<file path="config.mk">
export PLATFORM = ihp-sg13g2
export DESIGN_NAME = ccff_chain_loader
export DESIGN_NICKNAME = d
export VERILOG_FILES = /design/src/rtl/ccff_chain_loader.sv
export SDC_FILE = /design/constraint.sdc
export NUM_CORES = 1
export LEC_CHECK = 0
export BUFFER_PORTS_ARGS = -buffer_cell sg13g2_buf_2
export CORE_AREA = 22 22 97 100
export CTS_CLUSTER_DIAMETER = 120
export DETAILED_ROUTE_END_ITERATION = 10
export DIE_AREA = 0 0 119 122
export PLACE_DENSITY = 0.8
export SLEW_MARGIN = 20
export SYNTH_ARGS = -nofsm -noshare
export SYNTH_HDL_FRONTEND = slang
export SYNTH_SLANG_ARGS = --single-unit
</file>
<file path="constraint.sdc">
create_clock -name prog_clk -period 1.85 [get_ports prog_clk]
set_clock_uncertainty 0.2 [all_clocks]
set_input_delay 0.0925 -clock prog_clk [delete_from_list [all_inputs] [get_ports prog_clk]]
set_output_delay 0.0925 -clock prog_clk [all_outputs]
set_load 0.02 [all_outputs]
</file>
<file path="src/rtl/ccff_chain_loader.sv">
// ccff_chain_loader: takes configuration words over a valid/ready handshake
// and serializes them MSB-first onto the configuration chain head. It also
// drives the chain shift enable and counts bits, so the chain receives exactly
// CHAIN_LEN bits.
// Optional build macro CCFF_READBACK_EN: while shifting, the loader samples
// ccff_tail and returns the previous chain contents as words on rb_data/rb_valid.
module ccff_chain_loader #(
  parameter  int CHAIN_LEN = 1024,
  parameter  int WORD_W    = 8,
  localparam int CNT_W     = $clog2(CHAIN_LEN + 1)
) (
  input  logic              prog_clk,
  input  logic              reset,
  input  logic              cfg_start,
  input  logic              cfg_abort,
  input  logic [WORD_W-1:0] cfg_data,
  input  logic              cfg_valid,
  output logic              cfg_ready,
  output logic              ccff_head,
  output logic              ccff_shift_en,
  input  logic              ccff_tail,
  output logic              busy,
  output logic              done,
  output logic [CNT_W-1:0]  bit_cnt
`ifdef CCFF_READBACK_EN
  ,
  output logic [WORD_W-1:0] rb_data,
  output logic              rb_valid
`endif
);

  localparam int WB_W = $clog2(WORD_W + 1);

  typedef enum logic [1:0] {IDLE, LOAD, SHIFT, DONE} state_t;

  state_t            state, state_n;
  logic [WORD_W-1:0] sr, sr_n;
  logic [WB_W-1:0]   wbits, wbits_n;
  logic [CNT_W-1:0]  cnt_n;
  logic [CNT_W:0]    cnt_n_p1;
  logic              done_n, ready_n, hs, start_go, fin;

  // A new word may supply fewer bits than WORD_W when it is the tail of the chain.
  function automatic logic [WB_W-1:0] word_bits(input logic [CNT_W-1:0] c);
    int rem;
    rem = CHAIN_LEN - int'(c);
    return (rem > WORD_W) ? WB_W'(WORD_W) : WB_W'(rem);
  endfunction

  assign hs        = cfg_valid & cfg_ready;
  assign ccff_head = sr[WORD_W-1];
  assign cnt_n_p1  = {1'b0, cnt_n} + 1'b1;

  // Next-state logic: abort beats handshake, start+abort in IDLE stays IDLE.
  always_comb begin
    state_n  = state;
    sr_n     = sr;
    wbits_n  = wbits;
    cnt_n    = bit_cnt;
    done_n   = done;
    start_go = 1'b0;
    fin      = 1'b0;
    case (state)
      IDLE, DONE: begin
        if (cfg_start && !(state == IDLE && cfg_abort)) begin
          state_n  = LOAD;
          cnt_n    = '0;
          done_n   = 1'b0;
          start_go = 1'b1;
        end
      end
      LOAD: begin
        if (cfg_abort) begin
          state_n = IDLE;
        end else if (hs) begin
          state_n = SHIFT;
          sr_n    = cfg_data;
          wbits_n = word_bits(bit_cnt);
        end
      end
      SHIFT: begin
        if (cfg_abort) begin
          state_n = IDLE;
        end else begin
          cnt_n   = bit_cnt + 1'b1;
          sr_n    = sr << 1;
          wbits_n = wbits - 1'b1;
          if (cnt_n == CNT_W'(CHAIN_LEN)) begin
            state_n = DONE;
            done_n  = 1'b1;
            fin     = 1'b1;
          end else if (wbits == WB_W'(1)) begin
            // Last bit of this word: chain straight into the next word if offered.
            if (hs) begin
              sr_n    = cfg_data;
              wbits_n = word_bits(cnt_n);
            end else begin
              state_n = LOAD;
            end
          end
        end
      end
      default: state_n = IDLE;
    endcase
  end

  // Ready is registered: high in LOAD, and in the last shift cycle of a word
  // when more bits remain, so a continuous stream has no bubble.
  assign ready_n = (state_n == LOAD) ||
                   (state_n == SHIFT && wbits_n == WB_W'(1) &&
                    cnt_n_p1 < (CNT_W+1)'(CHAIN_LEN));

  // Loader FSM with registered outputs.
  always_ff @(posedge prog_clk or posedge reset) begin
    if (reset) begin
      state         <= IDLE;
      sr            <= '0;
      wbits         <= '0;
      bit_cnt       <= '0;
      done          <= 1'b0;
      busy          <= 1'b0;
      cfg_ready     <= 1'b0;
      ccff_shift_en <= 1'b0;
    end else begin
      state         <= state_n;
      sr            <= sr_n;
      wbits         <= wbits_n;
      bit_cnt       <= cnt_n;
      done          <= done_n;
      busy          <= (state_n == LOAD) || (state_n == SHIFT);
      cfg_ready     <= ready_n;
      ccff_shift_en <= (state_n == SHIFT);
    end
  end

`ifdef CCFF_READBACK_EN
  logic [WORD_W-1:0] rb_sr, rb_shift;
  logic [WB_W-1:0]   rb_cnt, rb_cnt_p1;
  logic              rb_sample;

  assign rb_shift  = WORD_W'({rb_sr, ccff_tail});
  assign rb_cnt_p1 = rb_cnt + 1'b1;
  assign rb_sample = (state == SHIFT) && !cfg_abort;

  // Collect tail bits MSB first; emit full words and a left-aligned final partial word.
  always_ff @(posedge prog_clk or posedge reset) begin
    if (reset) begin
      rb_sr    <= '0;
      rb_cnt   <= '0;
      rb_data  <= '0;
      rb_valid <= 1'b0;
    end else begin
      rb_valid <= 1'b0;
      if (start_go) begin
        rb_cnt <= '0;
      end else if (rb_sample) begin
        rb_sr <= rb_shift;
        if (rb_cnt_p1 == WB_W'(WORD_W) || fin) begin
          rb_data  <= rb_shift << (WB_W'(WORD_W) - rb_cnt_p1);
          rb_valid <= 1'b1;
          rb_cnt   <= '0;
        end else begin
          rb_cnt <= rb_cnt_p1;
        end
      end
    end
  end
`else
  logic unused_tail;
  assign unused_tail = ccff_tail;
`endif

endmodule

</file>
* Word-level counts from Yosys, hierarchy flattened
Cells that the tools add are included.
** Word-level totals
- Bits in registers :: 29
- Input port bits :: 14
- Output and inout bits :: 16
** Operators by class
- Add/sub/neg operators :: 5
- Order comparisons :: 3
- Equal/unequal tests :: 13
- Muxes and demuxes :: 31
- Bitwise logic cells :: 1
- Reduce and logical (&&, ||, !) cells :: 13
** Operators by type and width (number)
- two-way mux 8 bit :: 6
- two-way mux 4 bit :: 8
- > comparator 12 x 5 -> 1 bit, second input constant :: 2
- subtractor 11 x 11 -> 12 bit, first input constant :: 2
- two-way mux 11 bit :: 2
- one-hot mux 11 bit (2 select lines) :: 1
- one-hot mux 8 bit (2 select lines) :: 1
- two-way mux 2 bit :: 7
- adder 11 x 1 -> 12 bit, second input constant :: 1
- < comparator 12 x 11 -> 1 bit, second input constant :: 1
- adder 11 x 1 -> 11 bit, second input constant :: 1
- equality test 11 bit, second input constant :: 1
- != test 2 bit, second input constant :: 5
- equality test 4 x 1 -> 1 bit, second input constant :: 2
- one-hot mux 4 bit (2 select lines) :: 1
- AND reduction 4 bit :: 2
- equality test 2 bit, second input constant :: 3
- one-hot mux 2 bit (3 select lines) :: 1
- equality test 2 x 1 -> 1 bit, second input constant :: 2
- logical AND 1 bit :: 4
- nonzero test 2 bit :: 2
- subtractor 4 x 1 -> 4 bit, second input constant :: 1
- two-way mux 1 bit :: 3
- zero test 2 bit :: 1
- other kinds (5) :: 6

* Longest topological paths before layout
Gate-level depths: netlist of run 1.
- Depth after elaboration :: 13
- Depth in mapped cells :: 8
- Gate-level depth less buffers :: 7

* Worst setup path after synthesis of run 1
No wires, ideal clock.
- Kind :: reg2reg
- Start :: reg bit_cnt[3]
- End :: reg bit_cnt[9]
- Setup time :: 0.115 ns
- Arrival :: 1.273 ns
- Required time :: 1.535 ns
- Path slack :: 0.262 ns
- Cell stages (with the launch flop) :: 8
- Buffers on the path :: 1
- Period minus slack after synthesis :: 1.588 ns
- Cell sequence :: dfrbpq_1 > buf_8 > nand4_1 > nor2_2 > nand4_1 > nor3_2 > mux2_1 > inv_1
** On the way
- Cells in the longest elaborated chain, start to end :: 3
** RTL lines
- start: declaration :: line 24 : output logic [CNT_W-1:0] bit_cnt
- start signal: assignment :: line 128 : bit_cnt <= cnt_n;
- adder 11 x 1 -> 11 bit :: line 85 : cnt_n = bit_cnt + 1'b1;
- two-way mux 11 bit :: line 82 : if (cfg_abort) begin
- one-hot mux 11 bit (2 select lines) :: line 63 : case (state)
- net cnt_n[9] :: line 39 : logic [CNT_W-1:0] cnt_n;
The timed path passes the listed nets, and every way through them passes these cells.
A chain may end at the register's enable or synchronous reset.

* Final worst setup path of run 1
- Start :: reg bit_cnt[2]
- End :: reg sr[6]
** On the way
- Cells in the longest elaborated chain, start to end :: 5
** RTL lines
- adder 11 x 1 -> 11 bit :: line 85
- equality test 11 bit :: line 88 : if (cnt_n == CNT_W'(CHAIN_LEN)) begin
- two-way mux 8 bit :: line 88
- two-way mux 8 bit :: line 82
- one-hot mux 8 bit (2 select lines) :: line 63
- end signal: assignment :: line 126 : sr <= sr_n;
- end: declaration :: line 37 : logic [WORD_W-1:0] sr, sr_n;
Every way passes these cells. The select of a mux whose other input is x is not followed.

==> results.json, run 1 <==
{
  "dp_cells": 230,
  "power_density_nw_per_um2": 463,
  "r2r_cells": 6,
  "tapCellCount": 0,
  "min_to": "state[1]",
  "dpl_cell_area_um2": 3390,
  "syn_nets": 205,
  "clk_latency_ns": 0.22,
  "die_x_um": 119,
  "postSynthCellCount": 191,
  "antenna_cells": 0,
  "area_growth_pct": 19.6,
  "yosysWarnings": 1,
  "tightest_slew_ns": 0.301,
  "ys_seq_area_share_pct": 46.1,
  "p_leak_nw": 142,
  "via_per_inst": 5.87,
  "grt_pass1_wl_um": 8910,
  "regToRegSetupSlack_ns": 0.15,
  "path_max_fanout": 8,
  "path_class": "flip-flop to flip-flop",
  "antenna_found_initial": 0,
  "fin_nets": 264,
  "setup_tns_ns": 0,
  "crit_path_end_kind": "flip-flop",
  "power.total_mw": 1.70,
  "post-cts-setup-buffers": 0,
  "ys_types": 30,
  "design_area_um2": 3680,
  "rsz0062_at_grt": "false",
  "multi_input_area_um2": 1530,
  "grt_overflow": 0,
  "row_count": 20,
  "routed_wl_um": 5570,
  "place_ws_ns": 0.142,
  "instances_no_fill": 251,
  "worstReg2RegStart": "bit_cnt[2]",
  "grt_pass1_vias": 1470,
  "fanout_violations": 0,
  "holdPathStages": 4,
  "drt_iter0_drc": 61,
  "vias": 1473,
  "r2r-end": "sr[6]",
  "clock_path_buffers": 2,
  "drtAntennaViolNets": 0,
  "ys_seq_elements": 29,
  "finalMaxSlewViolations": 0,
  "wire_per_inst_um": 22.2,
  "ir_drop_uv": 3340,
  "grt_util_all_layers_pct": 5.74,
  "syn_avg_cell_area_um2": 16.1,
  "place.gp.congestion": 0.473,
  "die_height_um": 122,
  "port_buffers": 28,
  "finalHoldViolCount": 0,
  "max_freq_mhz": 590,
  "period_minus_slack_ns": 1.70,
  "floorplan.initialDensity_pct": 54.4,
  "dpl.hpwl_um": 4310,
  "drive_gt1_share_pct": 16.7,
  "required_ns": 1.75,
  "core-area_um2": 5660,
  "relSlewSlack_pct": 88.0,
  "cp.arrival_ns": 1.60,
  "postLayoutSetupSlackWorst_ns": 0.154,
  "regArea_um2": 1420,
  "first_pass_iters": 4,
  "die_area_um2": 14500,
  "maxCapViolCount": 0,
  "ios": 30,
  "min-delay-path-class": "primary input to flip-flop",
  "cts_root_buffer": "buf_4",
  "synth_area_um2": 3080,
  "path_clk_slew_ns": 0.04,
  "drc_errors": 0,
  "cts_sinks": 29,
  "cts_resized": 0,
  "min_from": "cfg_abort",
  "run_status": "complete, no violations",
  "cts_tree": "done",
  "final.fill_count": 302,
  "post-route-period-util_pct": 91.7,
  "mostFrequentLayoutCell": "dfrbpq_1",
  "finalSetupViolations": 0,
  "layout_common_cells": "dfrbpq_1, buf_2, o21ai_1",
  "htreeDepth": 3,
  "cp-start-kind": "flip-flop",
  "grt_start_max_net_pins": 9,
  "cts_buffers": 9
}
==> synthesized netlist by cell type, drive strengths merged <==
master | n | area share (%)
a221oi | 4 | 1.9
nand3b | 1 | 0.41
nand2 | 12 | 2.8
xor2 | 2 | 0.94
nand3 | 11 | 3.2
nand4 | 6 | 2.1
buf | 5 | 2.0
inv | 12 | 2.1
or3 | 2 | 0.82
and3 | 3 | 1.2
xnor2 | 3 | 1.4
nor2 | 20 | 4.9
nor2b | 8 | 2.4
nor4 | 4 | 1.8
mux2 | 15 | 8.8
a21o | 3 | 1.2
a21oi | 7 | 2.1
o21ai | 20 | 5.9
or4 | 1 | 0.47
or2 | 3 | 0.88
and2 | 3 | 0.88
dfrbpq | 29 | 46
nor3 | 6 | 2.2
nand2b | 11 | 3.2
==> flip-flops by register name, summed over array words and instances (netlist names) <==
name           cells
bit_cnt           11
busy               1
ccff_shift_en      1
cfg_ready          1
done               1
sr                 8
state              2
wbits              4
==> through the flow <==
step	hold slack (ns)	utilization, %
final	0.0247	65.0
after floorplan	-0.00867	-
after CTS	0.0182	65.0
after global routing	0.0476	65.0
after detailed placement	0.0766	59.8
after global placement	0.0692	59.8
==> where the power goes <==
group / total [mW] / switching, mW / internal (mW)
Combinational: 0.275 / 0.131 / 0.143
Sequential: 1.09 / 0.0544 / 1.04
Clock: 0.334 / 0.152 / 0.182
Total: 1.70 / 0.338 / 1.36
==> logic make-up (layout without fill, tap and decap cells) <==
logic type	Yosys count	in the layout	share of synthesized area [%]
and+or+nand+nor	91	91	27.5
AOI/OAI and AO/OA	34	34	11.1
DFF	29	29	46.1
buffers and inverters	17	77	4.12
muxes	15	15	8.84
xor gates and xnor gates	5	5	2.36
==> worst max-delay path by stage <==
stage / end / slack [ns] / start
floorplan: bit_cnt[9] / 0.26 / bit_cnt[3]
global placement: sr[2] / 0.21 / bit_cnt[2]
detailed placement: sr[6] / 0.14 / bit_cnt[2]
CTS: sr[6] / 0.14 / bit_cnt[2]
global route: sr[6] / 0.01 / bit_cnt[2]
finish: sr[6] / 0.15 / bit_cnt[2]
==> layout make-up <==
class	instances	share of cell area, %
multi-input combinational	145	41.6
sequential	29	38.6
timing repair buffer	53	14.0
clock buffer	9	3.55
inverter	12	1.77
clock inverter	3	0.444
==> critical path, stage by stage, from the launching register on <==
cell and delay [ns]:
dfrbpq_1 0.26, nand4_1 0.32, nor3_1 0.20, o21ai_1 0.12, buf_1 0.18, mux2_1 0.18
mux2_1 0.12
==> layer usage <==
metal	track usage [%]	wire [µm]
Metal5	0	0
Metal4	0	47
Metal3	8.81	2400
Metal2	15.0	3130
==> what timing repair did <==
item                                    in CTS  in global routing
endpoints found under the hold margin       11                  0
hold buffers                                 9                  0
endpoints found under the setup margin       0                  0
Power figures use the tool's default switching activity.
==> run 2, diff against run 1 <==
- CORE_AREA: 22 22 97 100 -> 22 22 101 104
- DIE_AREA: 0 0 119 122 -> 0 0 123 126
- PLACE_DENSITY: 0.8 -> 0.76
- clock period: 1.85 -> 1.38 ns (I/O delays scaled with it)
==> results.json, run 2 (synthesis gave the netlist of run 1 again) <==
{
  "run_status": "complete, but fails checks",
  "violations": "negative setup slack",
  "floorplan.initialDensity_pct": 49.3,
  "post-route-period-util_pct": 112,
  "instances_no_fill": 340,
  "rsz0062_at_grt": "true",
  "place.gp.congestion": 0.490,
  "p_leak_nw": 141,
  "antenna_cells": 0,
  "period_minus_slack_ns": 1.55,
  "use_metal3_pct": 9.98,
  "row_count": 21,
  "die_area_um2": 15500,
  "largest_register": "bit_cnt",
  "tapCellCount": 0,
  "min-delay-path-class": "primary input to flip-flop",
  "busiest_layer": "Metal2",
  "routed_wl_um": 7430,
  "postLayoutSetupSlackWorst_ns": -0.170,
  "largest_reg_flops": 11,
  "cts_sinks": 29,
  "ios": 30,
  "use_metal4_pct": 0,
  "grt_pass1_vias": 1894,
  "fanout_violations": 0,
  "area_growth_pct": 46.6,
  "path_max_fanout": 5,
  "maxCapViolCount": 0,
  "via_per_inst": 5.50,
  "cts_root_buffer": "buf_4",
  "cp.arrival_ns": 1.44,
  "required_ns": 1.27,
  "clock_path_buffers": 2,
  "htreeDepth": 3,
  "grt_overflow": 0,
  "ir_drop_uv": 3220,
  "cp-start-kind": "flip-flop",
  "power.total_mw": 2.49,
  "die_height_um": 126,
  "dp_cells": 296,
  "drtAntennaViolNets": 0,
  "finalSetupViolations": 13,
  "mostFrequentLayoutCell": "buf_1",
  "reg_top3": "bit_cnt x11, sr x8, wbits x4",
  "grt_start_max_net_pins": 9,
  "layout_common_cells": "buf_1, buf_2, o21ai_1",
  "clk_latency_ns": 0.22,
  "fin_nets": 349,
  "hold_ws_ns": 0.114,
  "design_area_um2": 4510,
  "drt_iter0_drc": 102,
  "vias": 1871,
  "drive_gt1_share_pct": 25.6,
  "grt_util_all_layers_pct": 6.56,
  "wire_per_inst_um": 21.9,
  "power_density_nw_per_um2": 552,
  "cts_buffers": 9,
  "dpl.hpwl_um": 5080,
  "cts_tree": "done",
  "grt_pass1_wl_um": 11400,
  "place_ws_ns": -0.153,
  "path_clk_slew_ns": 0.04,
  "tightest_slew_ns": 0.243,
  "post-route-util_pct": 72.2,
  "die_x_um": 123,
  "metal2_usage_pct": 17.3,
  "crit_path_end_kind": "flip-flop",
  "drc_errors": 0,
  "core-area_um2": 6250,
  "setup_tns_ns": -0.830,
  "path_class": "flip-flop to flip-flop",
  "max_freq_mhz": 645,
  "dpl_cell_area_um2": 3900,
  "finalMaxSlewViolations": 0,
  "finalHoldViolCount": 0,
  "antenna_found_initial": 0,
  "first_pass_iters": 4,
  "port_buffers": 28,
  "relSlewSlack_pct": 90.3
}
==> run 2: cell type report <==
type                       count  area (µm²)
clock buffer                  13         160
clock inverter                 3        16.3
fill                         288        1740
inverter                      12        67.1
multi-input combinational    145        1610
sequential                    29        1440
timing repair buffer         138        1210
==> run 2: critical path: stages (launching register included) <==
cell and delay, ns:
dfrbpq_2 0.20, buf_8 0.08, buf_2 0.08, nor2b_1 0.08
a221oi_1 0.20, o21ai_1 0.11, or3_1 0.19, a21oi_2 0.07
nand4_1 0.11, o21ai_1 0.11
==> run 2: worst paths after layout <==
kind | start | end | slack [ns] | depth (start not counted)
worst min register to register | sr[0] | sr[0] | 0.12 | 2
worst min-delay path | cfg_valid | sr[0] | 0.11 | 6
worst max register to register | state[0] | cfg_ready | -0.17 | 9
worst max-delay path | state[0] | cfg_ready | -0.17 | 9
max in group asynchronous | reset | sr[4] | 0.32 | 4
min in group asynchronous | reset | bit_cnt[7] | 0.35 | 3
==> run 2: routing by layer <==
metal	wire [µm]	vias to the layer above
Metal1	-	984
Metal2	4100	845
Metal3	3060	42
Metal4	271	0
Metal5	0	-
==> run 2: repair_timing <==
item	4_1_cts	5_1_grt
endpoints found under the setup margin	13	22
setup buffers	16	10
hold buffers	10	0
hold endpoints to repair	12	0
gates resized for setup	15	17
pin swaps	16	18
==> run 2: power by group <==
group | total (mW) | internal (mW) | switching, mW
registers | 1.47 | 1.40 | 0.0719
logic | 0.515 | 0.279 | 0.236
clock network | 0.503 | 0.277 | 0.226
total | 2.49 | 1.96 | 0.533
